<file path="src/rtl/noise_floor_tracker.sv">
// noise_floor_tracker: sliding-window mean of offset-binary samples plus a saturating detection threshold.
// Optional outlier clip in TRACK when NFE_OUTLIER_CLIP_EN is defined.
module noise_floor_tracker #(
    parameter int W           = 16,
    parameter int LOG2_N      = 4,
    parameter int CLIP_MARGIN = 4096
) (
    input  logic         clk,
    input  logic         rst,
    input  logic         din_valid_i,
    input  logic [W-1:0] din_i,
    input  logic         freeze_i,
    input  logic         flush_i,
    input  logic [W-1:0] thr_offset_i,
    output logic [W-1:0] mean_o,
    output logic [W-1:0] threshold_o,
    output logic         mean_valid_o,
    output logic         dout_valid_o,
    output logic         thr_sat_o,
    output logic         clip_hit_o
);
    localparam int N  = 1 << LOG2_N;
    localparam int SW = W + LOG2_N;
    typedef enum logic {FILL, TRACK} state_t;
    state_t                state_q, state_d;
    logic [N-1:0][W-1:0]   taps_q;
    logic [SW-1:0]         sum_q, sum_d;
    logic [LOG2_N:0]       cnt_q, cnt_d;
    logic [W-1:0]          mean_q, mean_d, thr_q, thr_d, u, enter;
    logic [W:0]            thr_sum;
    logic                  dv_q, sat_q, clip_q, accept, clip;
`ifdef NFE_OUTLIER_CLIP_EN
    logic [W:0]            lim;
`else
    logic                  unused_margin;
    assign unused_margin = ^CLIP_MARGIN;
`endif
    always_comb begin
        u      = {~din_i[W-1], din_i[W-2:0]};
        accept = din_valid_i && !freeze_i && !flush_i;
`ifdef NFE_OUTLIER_CLIP_EN
        lim    = {1'b0, mean_q} + (W+1)'(CLIP_MARGIN);
        clip   = (state_q == TRACK) && ({1'b0, u} > lim);
        enter  = clip ? (lim[W] ? '1 : lim[W-1:0]) : u;
`else
        clip   = 1'b0;
        enter  = u;
`endif
        // the oldest tap leaves as the new value enters, so the sum never exceeds N*(2^W-1)
        sum_d   = sum_q + SW'(enter) - SW'(taps_q[N-1]);
        mean_d  = sum_d[SW-1:LOG2_N];
        thr_sum = {1'b0, mean_d} + {1'b0, thr_offset_i};
        thr_d   = thr_sum[W] ? '1 : thr_sum[W-1:0];
        cnt_d   = cnt_q + (LOG2_N+1)'(state_q == FILL);
        state_d = flush_i ? FILL
                : (accept && state_q == FILL && cnt_q == (LOG2_N+1)'(N-1)) ? TRACK
                : state_q;
    end
    always_ff @(posedge clk) begin
        if (!rst) begin
            state_q <= FILL;
            taps_q  <= '0;
            sum_q   <= '0;
            cnt_q   <= '0;
            mean_q  <= '0;
            thr_q   <= '0;
            dv_q    <= 1'b0;
            sat_q   <= 1'b0;
            clip_q  <= 1'b0;
        end else begin
            state_q <= state_d;
            dv_q    <= accept;
            clip_q  <= accept && clip;
            if (flush_i) begin
                taps_q <= '0;
                sum_q  <= '0;
                cnt_q  <= '0;
                sat_q  <= 1'b0;
            end else if (accept) begin
                taps_q <= {taps_q[N-2:0], enter};
                sum_q  <= sum_d;
                cnt_q  <= cnt_d;
                mean_q <= mean_d;
                thr_q  <= thr_d;
                sat_q  <= thr_sum[W];
            end
        end
    end
    assign mean_o       = mean_q;
    assign threshold_o  = thr_q;
    assign mean_valid_o = state_q == TRACK;
    assign dout_valid_o = dv_q;
    assign thr_sat_o    = sat_q;
    assign clip_hit_o   = clip_q;
endmodule

</file>
<file path="config.mk">
export PLATFORM = ihp-sg13g2
export DESIGN_NAME = noise_floor_tracker
export DESIGN_NICKNAME = d
export VERILOG_FILES = /design/src/rtl/noise_floor_tracker.sv
export SDC_FILE = /design/constraint.sdc
export NUM_CORES = 1
export LEC_CHECK = 0
export CAP_MARGIN = 20
export CORE_MARGIN = 17
export CORE_UTILIZATION = 45
export CTS_CLUSTER_SIZE = 7
export DETAILED_ROUTE_END_ITERATION = 7
export DONT_BUFFER_PORTS = 1
export PLACE_DENSITY = 0.64
export SLEW_MARGIN = 20
export SYNTH_ARGS = -nofsm -noshare
export SYNTH_HDL_FRONTEND = slang
export SYNTH_SLANG_ARGS = --single-unit
</file>
<file path="constraint.sdc">
create_clock -name clk -period 4.4 [get_ports clk]
set_input_delay 0.88 -clock clk [delete_from_list [all_inputs] [get_ports clk]]
set_output_delay 0.88 -clock clk [all_outputs]
set_load 0.03 [all_outputs]
</file>
==> results of run 1 <==
## how the worst max path moves through the flow
stage	cells after the start	slack, ps	endpoint
3_5_place_dp	22	-30	threshold_o[10]$_SDFFE_PN0P_
5_1_grt	21	-10	threshold_o[11]$_SDFFE_PN0P_
3_3_place_gp	20	100	threshold_o[8]$_SDFFE_PN0P_
6_report	21	250	threshold_o[10]$_SDFFE_PN0P_
4_1_cts	20	340	threshold_o[10]$_SDFFE_PN0P_
2_1_floorplan	25	450	threshold_o[10]$_SDFFE_PN0P_
## area by class of cell
type	count	area, sq um
multi-input combinational	1388	12300
clock buffer	58	2430
tie	317	2300
fill	3551	29500
inverter	20	109
timing repair buffer	169	1230
clock inverter	1	5.44
sequential	316	15500
## metal layers
layer / share of wire, % / vias to the layer above / global-route usage (%)
Metal5: 0 / - / 0
Metal1: - / 6927 / -
Metal4: 3.2 / 0 / 0.235
Metal2: 56 / 5651 / 19.9
Metal3: 41 / 236 / 11.5
## registers in the layout, summed over array words and instances (netlist names)
signal,count
cnt_q,5
mean_o,16
taps_q,256
mean_valid_o,1
threshold_o,16
thr_sat_o,1
sum_q,20
dout_valid_o,1
## layout by cell type, fill, tap and decap left out, types with 2 or more instances in the layout
cell and count:
nand2_1 574, a21oi_1 328, dfrbpq_1 316, tiehi 316
buf_1 169, nor2_1 88, xnor2_1 74, o21ai_1 72
buf_16 49, nand2b_1 28, nand3_1 25, nor2b_1 24
a21o_1 21, inv_1 21, nor3_1 19, nand4_1 19
and2_1 18, a21oi_2 14, a221oi_1 12, or2_1 11
xor2_1 11, buf_8 9, a22oi_1 8, nor4_1 8
or3_1 6, or4_1 4, nand3b_1 4, nor2_2 3
or4_2 2, or3_2 2, and4_1 2, nor3_2 2
and3_1 2
## where the power goes
group | internal, mW | total, mW | switching, mW
Combinational | 0.151 | 0.457 | 0.305
Sequential | 3.92 | 3.95 | 0.0275
Clock | 1.76 | 2.63 | 0.869
## timing repair
action	4_1_cts	5_1_grt
resized for setup	0	0
setup buffers	0	2
endpoints found under the hold margin	0	0
setup endpoints to repair	0	15
## kinds of logic after synthesis
logic type	count (synthesis)
AO/OA/AOI/OAI	456
multiplexers	2
XOR/XNOR	85
AND/OR/NAND/NOR	845
other	2
flip-flops	316
buffers and inverters	160
## critical path, stage by stage
cell      delay [ps]
xnor2_1          110
xor2_1           190
a21o_1           150
nand3_1          160
a221oi_1         200
buf_1            200
or4_2            170
nand3_1          190
a221oi_1         310
a21oi_1          140
a21oi_1          150
a22oi_1          110
o21ai_1          290
o21ai_1          190
nand3_1          100
nand2_1           70
o21ai_1          200
a21oi_1          130
nor2_2           100
buf_1            240
a21oi_2          100
==> results.md, run 1 <==
- Tap Count: 0
- Max-fanout violation count: 0
- # hold bufs at CTS: 0
- CTS clk-pin slew, worst paths: 20 ps
- Final hold violations: 0
- R2r worst-path depth: 21
- Number of synthesized register bits: 316
- Sequential share of the synthesized area: between 50% and 60%
- Highest Clock Rate: 241 MHz
- Number of nets in the layout: 2304
- Slew margin rel.: 84.6%
- Crit Path Class: in2reg
- Metal4 routed WL: approximately 1600 microns
- Worst ir drop on vdd: around 5.6 mV
- CORE AREA: 63300 sq um
- I/O pin total: 73
- Setup ws final: 248 ps
- Die ar.: 83300 sq um
- Num rows: 66
- CTS Sinks: 316
- Hold path startpoint: taps_q[198]$_SDFFE_PP0P_
- Layout area overhead: 16.1%
- First-pass GRT wire length: 80500 microns
- GP Congestion: approximately 0.48
- Hold Worst Slack: about 270 ps
- HPWL Detailed: 37800 microns
- Final instance area: 33900 sq um
- Largest cells by area after synthesis: dfrbpq_1 53%, nand2_1 14%, a21oi_1 10%
- WHS Path Cells: 2
- Critical Path RT: around 4600 ps
- First-pass DRT Iterations: 5
- Cell area after synthesis: just under 30000 sq um
- Die W: 289 microns
- # Max-Cap Violations: 0
- R2R Setup Slk: 510 ps
- Hold worst-path end: taps_q[214]$_SDFFE_PP0P_
- Metal3 wire length: 20000 microns
- Total wire length: ~49000 microns
- Inst Count DP: 2208
- Clock Latency Late Sink: 330 ps
- TritonCTS Buffers: 55
- Drt drc: 0
- Mapped Avg Cell Area: 15.6 sq um
- Antenna viol nets, final: 0
- CTS Root Cell: buf_8
- CP Data Arrival Time: 4350 ps
- Tmin final: 4150 ps
- Crit path from: din_i[1]
- Hold Crit Class: reg2reg
- Yosys top cell area share: a little over half
- DR WL/cell: 21.6 microns
- CTS tree: done
- Initial antenna violation count: 0
- Number of global-route vias before repair: about 13000
- CP Launch Type: input port
- Static leakage: 1980 nW
- Share of cells above drive strength 1: 3.79%
- Yosys cell types: 43
- Most numerous cell in the Yosys netlist: nand2_1
- Layout Skew: 14.1 ps
- GR Overflow Total: 0
- Simple-gate share of the synthesized area: between 20% and 30%
- Commonest cells post-synth: 574 x nand2_1, 328 x a21oi_1, 316 x dfrbpq_1
- YS warnings: 1
- Via count: about 13000
- Finished Layout Cells: approximately 2300
- DR iter-0 viols: 629
- Setup crit end kind: flip-flop
- Period utilization: 94.4%
- Outcome: completed
- Total global-route track usage: 7.70%
- Largest family of logic cells by synthesized area: simple AND/OR/NAND/NOR gates
- Final setup fails: 0
- Post-synthesis mux area share: 0.193%
- Pwr dens: 208 nW/um^2
- Syn Inst Count: 1866
- Vias per cell: 5.65
- Place WS: -25.0 ps
- Xor-xnor portion of the synthesized cell area: 4.23%
- Diode count: 0
- Worst-path fanout max: 8
- R2r endpoint: threshold_o[10]$_SDFFE_PN0P_
- Metal2 wire length: 27400 microns
- Top_reg_cell synth: dfrbpq_1
- CTS Buffer Depth: 3
- Fin Setup TNS: 0 ps
- Slew of the pin with the lowest slew margin: 386 ps
- Placed Area: 31400 sq um
- Compound-Gate Fraction of Synth Area: between 10% and 20%
- Tot Pwr: 7.03 mW
- Reg2reg start: taps_q[243]$_SDFFE_PP0P_
- Utilization after layout: 53.5%
- Count of final max-slew check failures: 0
- Cell taking the most area after synthesis: dfrbpq_1
- PortBufs: 0
- Initial Util: 46.1%
- CTS H-tree lvls: 3
- Largest net degree at the start of global routing: 28
- Die Span Y: 289 microns
(Power assumes the default switching activity.)
==> inputs of run 2 (changes only) <==
--- a/config.mk
+++ b/config.mk
@@ -12,6 +12,7 @@
 export DETAILED_ROUTE_END_ITERATION = 7
 export DONT_BUFFER_PORTS = 1
 export PLACE_DENSITY = 0.64
+export REMOVE_ABC_BUFFERS = 1
 export SLEW_MARGIN = 20
 export SYNTH_ARGS = -nofsm -noshare
 export SYNTH_HDL_FRONTEND = slang
==> results.md, run 2 (synthesis gave the netlist of run 1 again) <==
- Outcome: completed
- TritonCTS Buffers: 55
- First-pass GRT wire length: between 70000 and 80000 microns
- Comb pwr share: roughly 6.6%
- Tap Count: 0
- Share of cells above drive strength 1: 4.02%
- Metal3 wire length: roughly 21000 microns
- CP max stage delay: 220 ps
- CORE AREA: about 63000 sq um
- Pwr dens: 208 nW/um^2
- HPWL Detailed: 37600 microns
- Die Span Y: 289 microns
- CP Cell Sequence: xnor2_1, xor2_1, a21o_1, nand3_1, a221oi_1, buf_1, or4_2, buf_1, nand4_1, a22oi_1, and4_2, or4_1, a21o_1, a21oi_1, or3_1, nand3_1, nand2_1, o21ai_1, a21oi_1, nor2_2, buf_2, a21oi_1
- Inst Count DP: between 2000 and 2500
- Layout area overhead: 16.0%
- Unrepaired setup endpoints after global routing: no
- PortBufs: 0
- Number of global-route vias before repair: around 13000
- Clock power frac: 37.3%
- Final hold violations: 0
- CTS Sinks: 316
- Critical Path RT: 4590 ps
- CTS clk-pin slew, worst paths: 20 ps
- Clock Latency Late Sink: 330 ps
- Post-CTS sizing: 0
- Max reg flops: roughly 260
- Worst ir drop on vdd: around 8.2 mV
- CTS H-tree lvls: 3
- Final setup fails: 0
- Via count: between 10000 and 15000
- Crit Path Class: in2reg
- Layout Skew: about 14 ps
- Period utilization: about nine tenths
- CP Data Arrival Time: 4200 ps
- Initial Util: 46.1%
- Tmin final: between 4000 and 5000 ps
- Critical path's slowest cell: and4_2
- First-pass DRT Iterations: 5
- Die W: 289 microns
- Placed Area: approximately 31000 sq um
- Count of final max-slew check failures: 0
- Diode count: 0
- Worst-path fanout max: 8
- Total global-route track usage: under 10%
- Vias per cell: 5.62
- GR Overflow Total: 0
- Total wire length: 49000 microns
- Max-fanout violation count: 0
- Top Registers: taps_q: 256 flops, sum_q: 20 flops
- Power Internal: 5.83 mW
- Hold Crit Class: reg2reg
- I/O pin total: between 70 and 80
- # Max-Cap Violations: 0
- Most frequent cells in the layout: 574 x nand2_1, 328 x a21oi_1, 316 x dfrbpq_1, 316 x tiehi, 160 x buf_1
- DR iter-0 viols: 630
- Commonest non-fill, non-tap cell in the layout: nand2_1
- Slew margin rel.: 84.2%
- CTS tree: done
- CTS Root Cell: buf_8
- Metal4 routed WL: about 1300 microns
- Hold Worst Slack: approximately 280 ps
- Worst path top cell family by delay: simple AND/OR/NAND/NOR gates
- GP Congestion: 0.479
- Most used cell, CP: a21oi_1
- Num rows: 66
- CTS Buffer Depth: 3
- Static leakage: 1980 nW
- Metal2 wire length: 26700 microns
- Switching power: 1.21 mW
- Largest net degree at the start of global routing: 28
- Sequential power share: 56.1%
- DR WL/cell: approximately 22 microns
- Antenna viol nets, final: 0
- Worst Path Buf+Inv: 3
- Sw Share: 17.1%
- Number of nets in the layout: 2300
- Highest Clock Rate: 250 MHz
- Drt drc: 0
- Largest reg by FF count: taps_q
- Tot Pwr: 7.04 mW
- CP Launch Type: input port
- Finished Layout Cells: 2265
- Setup crit end kind: flip-flop
- Initial antenna violation count: 0
- Die ar.: roughly 83000 sq um
- Slew of the pin with the lowest slew margin: 396 ps
- Final instance area: 33900 sq um
[run 2: changes by cell type in the layout (fill, tap and decap cells not counted)]
cell | before | now
buf_1 | 169 | 160
buf_2 | 0 | 5
[run 2: worst register-to-register path, delay by kind of cell (launching register included)]
kind                   cells  stage delay (ps)
AO/OA/AOI/OAI              9             1340
AND/OR/NAND/NOR            6             1130
XOR/XNOR                   3              570
buffers and inverters      3              480
flip-flops                 1              210
[run 2: routing by layer]
layer   share of wire (%)  GRT usage (%)  up-vias
Metal5              0.039              0        -
Metal3                 43           11.9      204
Metal1                  -              -     6913
Metal2                 54           19.3     5614
Metal4                2.7          0.266        2
[run 2: area by class of cell]
| type | instances | area, sq um |
|---|---|---|
| fillers | 3573 | 29500 |
| clock inverters | 1 | 5.44 |
| flip-flops and latches | 316 | 15500 |
| inverters | 20 | 109 |
| clock buffers | 58 | 2430 |
| tie cells | 317 | 2300 |
| multi-input cells | 1388 | 12300 |
| repair buffers | 165 | 1210 |
[run 2: worst paths after layout]
kind | slack, ps | cells past startpoint | endpoint | from
max | 390 | 22 | threshold_o[1]$_SDFFE_PN0P_ | din_i[1]
min | 280 | 2 | taps_q[187]$_SDFFE_PP0P_ | taps_q[171]$_SDFFE_PP0P_
max reg2reg | 560 | 21 | threshold_o[1]$_SDFFE_PN0P_ | taps_q[244]$_SDFFE_PP0P_
min reg2reg | 280 | 2 | taps_q[187]$_SDFFE_PP0P_ | taps_q[171]$_SDFFE_PP0P_
[run 2: repair_timing]
action / in CTS / in global routing
setup buffers: 0 / 3
hold buffers: 0 / 0
setup endpoints to repair: 0 / 12
[run 2: power groups by stage]
stage / registers, mW / logic (mW) / clock network [mW]
6_report: 3.95 / 0.462 / 2.63
5_1_grt: 3.95 / 0.522 / 2.77
4_1_cts: 3.95 / 0.459 / 2.66
3_5_place_dp: 3.98 / 0.456 / 0
3_3_place_gp: 3.98 / 0.451 / 0
2_1_floorplan: 3.98 / 0.336 / 0
[run 2: per-stage QoR]
stage          util [%]  setup TNS (ps)  worst slack [ps]
2_1_floorplan         -         -899100             -3650
3_3_place_gp       49.6               0               110
3_5_place_dp       49.6               0              23.1
4_1_cts            53.4               0               373
5_1_grt            53.5               0              39.8
6_report           53.5               0               393
==> inputs of run 3 (changes only) <==
==> constraint.sdc (replaced) <==
create_clock -name clk -period 3.9 [get_ports clk]
set_input_delay 0.78 -clock clk [delete_from_list [all_inputs] [get_ports clk]]
set_output_delay 0.78 -clock clk [all_outputs]
set_load 0.03 [all_outputs]
==> results.md, run 3 (synthesis gave the netlist of run 1 again) <==
- Outcome: completed
- Worst Path Buf+Inv: 3
- Setup crit end kind: flip-flop
- Metal3 wire length: 20900 microns
- Max reg flops: 256
- Tap Count: 0
- Crit Path Class: in2reg
- CTS Buffer Depth: 3
- Sequential power share: 55.8%
- Tmin final: roughly 3700 ps
- Die Span Y: 289 microns
- CTS H-tree lvls: 3
- Register area: 15500 sq um
- GP Congestion: 0.478
- I/O pin total: 73
- Sw Share: 17.2%
- Highest Clock Rate: 272 MHz
- Worst ir drop on vdd: 8.13 mV
- DR iter-0 viols: 628
- Slew of the pin with the lowest slew margin: 407 ps
- CP Launch Type: input port
- CTS tree: done
- # hold bufs at CTS: 0
- Multi-input logic area: 12300 sq um
- First-pass DRT Iterations: 4
- Static leakage: 1950 nW
- Initial antenna violation count: 0
- CORE AREA: 63300 sq um
- Critical path's slowest cell: or4_2
- DR WL/cell: roughly 21 microns
- Num rows: 66
- # fillers: 3590
- Via count: about 13000
- Clock Latency Late Sink: 330 ps
- Share of cells above drive strength 1: 4.12%
- Top Registers: taps_q: 256 flops, sum_q: 20 flops
- CTS Root Cell: buf_8
- Initial Util: 46.1%
- Post-CTS Setup Repair Bufs: 0
- # Max-Cap Violations: 0
- Clock power frac: between 30% and 40%
- Worst path top cell family by delay: simple AND/OR/NAND/NOR gates
- Layout Skew: 17.1 ps
- Metal2 wire length: 27000 microns
- Layout area overhead: 17.7%
- Metal4 routed WL: 1170 microns
- Number of nets in the layout: 2363
- Largest net degree at the start of global routing: 28
- Critical Path RT: ~4000 ps
- Antenna viol nets, final: 0
- Power Internal: 6.61 mW
- Largest reg by FF count: taps_q
- First-pass GRT wire length: 80300 microns
- Post-CTS sizing: 0
- Most frequent cells in the layout: 574 x nand2_1, 328 x a21oi_1, 316 x dfrbpq_1, 316 x tiehi, 218 x buf_1
- GR Overflow Total: 0
- Comb pwr share: 7.0%
- CP max stage delay: 290 ps
- Period utilization: between 90% and 100%
- Final setup fails: 0
- Fin Setup TNS: 0 ps
- CTS clk-pin slew, worst paths: 30 ps
- Number of global-route vias before repair: 13100
- Die W: 289 microns
- Slew margin rel.: 83.8%
- Total global-route track usage: between 7 and 8%
- CP Data Arrival Time: 3870 ps
- Tot Pwr: 7.98 mW
- Final hold violations: 0
- Vias per cell: 5.58
- Total wire length: about 49000 microns
- Hold Crit Class: reg2reg
- CP Cell Sequence: xnor2_1, xor2_1, a21o_1, nand3_1, a221oi_1, buf_2, or4_2, nand3_1, buf_1, a22oi_1, and4_2, or4_1, nand3b_1, xnor2_1, nand2_1, a21o_1, nand4_1, o21ai_1, a21oi_1, nor2_2, buf_8, a21oi_1
- PortBufs: 0
- HPWL Detailed: about 38000 microns
- Drt drc: 0
- Worst-path fanout max: 8
- Commonest non-fill, non-tap cell in the layout: nand2_1
- Max-fanout violation count: 0
- TritonCTS Buffers: 55
- Diode count: 0
- Die ar.: 83300 sq um
- Pwr dens: 232 nW/um^2
- Count of final max-slew check failures: 0
- CTS Sinks: approximately 320
- Switching power: 1.37 mW
run 3: worst min-delay path, stage by stage (launching register included):
cell and delay [ps]:
dfrbpq_1 170, nand2_1 40, a21oi_1 50
run 3: metal layers:
metal,up-vias,part of all wire [%],global-route usage [%]
Metal5,-,0.051,0
Metal4,2,2.4,0.0664
Metal3,210,43,12.0
Metal2,5721,55,19.5
Metal1,7046,-,-
run 3: path summary, 6_finish.rpt:
path / start / end / slack (ps) / cells after the start
max: din_i[1] / threshold_o[3]$_SDFFE_PN0P_ / 220 / 22
min: taps_q[236]$_SDFFE_PP0P_ / taps_q[252]$_SDFFE_PP0P_ / 280 / 2
max reg2reg: taps_q[243]$_SDFFE_PP0P_ / threshold_o[3]$_SDFFE_PN0P_ / 320 / 22
min reg2reg: taps_q[236]$_SDFFE_PP0P_ / taps_q[252]$_SDFFE_PP0P_ / 280 / 2
run 3: final cells by class:
type                       count  area share [%]
tie                          317            6.70
sequential                   316            45.1
multi-input combinational   1388            35.9
clock inverter                 1          0.0158
clock buffer                  58            7.09
inverter                      20           0.317
timing repair buffer         228            4.95
run 3: power by group through the flow:
| stage | logic (mW) | clock network (mW) | registers, mW |
|---|---|---|---|
| after floorplan | 0.379 | 0 | 4.48 |
| after global placement | 0.541 | 0 | 4.49 |
| after detailed placement | 0.549 | 0 | 4.49 |
| after CTS | 0.551 | 3.01 | 4.46 |
| after global routing | 0.626 | 3.12 | 4.46 |
| final | 0.556 | 2.97 | 4.46 |
run 3: metrics by stage:
stage	hold slack [ps]	area [sq um]	util, %	instances	setup WS, ps
4_1_cts	274	34300	54.2	2326	303
2_1_floorplan	273	30200	-	2041	-4050
3_5_place_dp	282	31900	50.4	2267	-46.1
6_report	276	34400	54.2	2328	223
5_1_grt	292	34400	54.2	2328	-12.4
3_3_place_gp	277	31900	50.4	2267	34.2
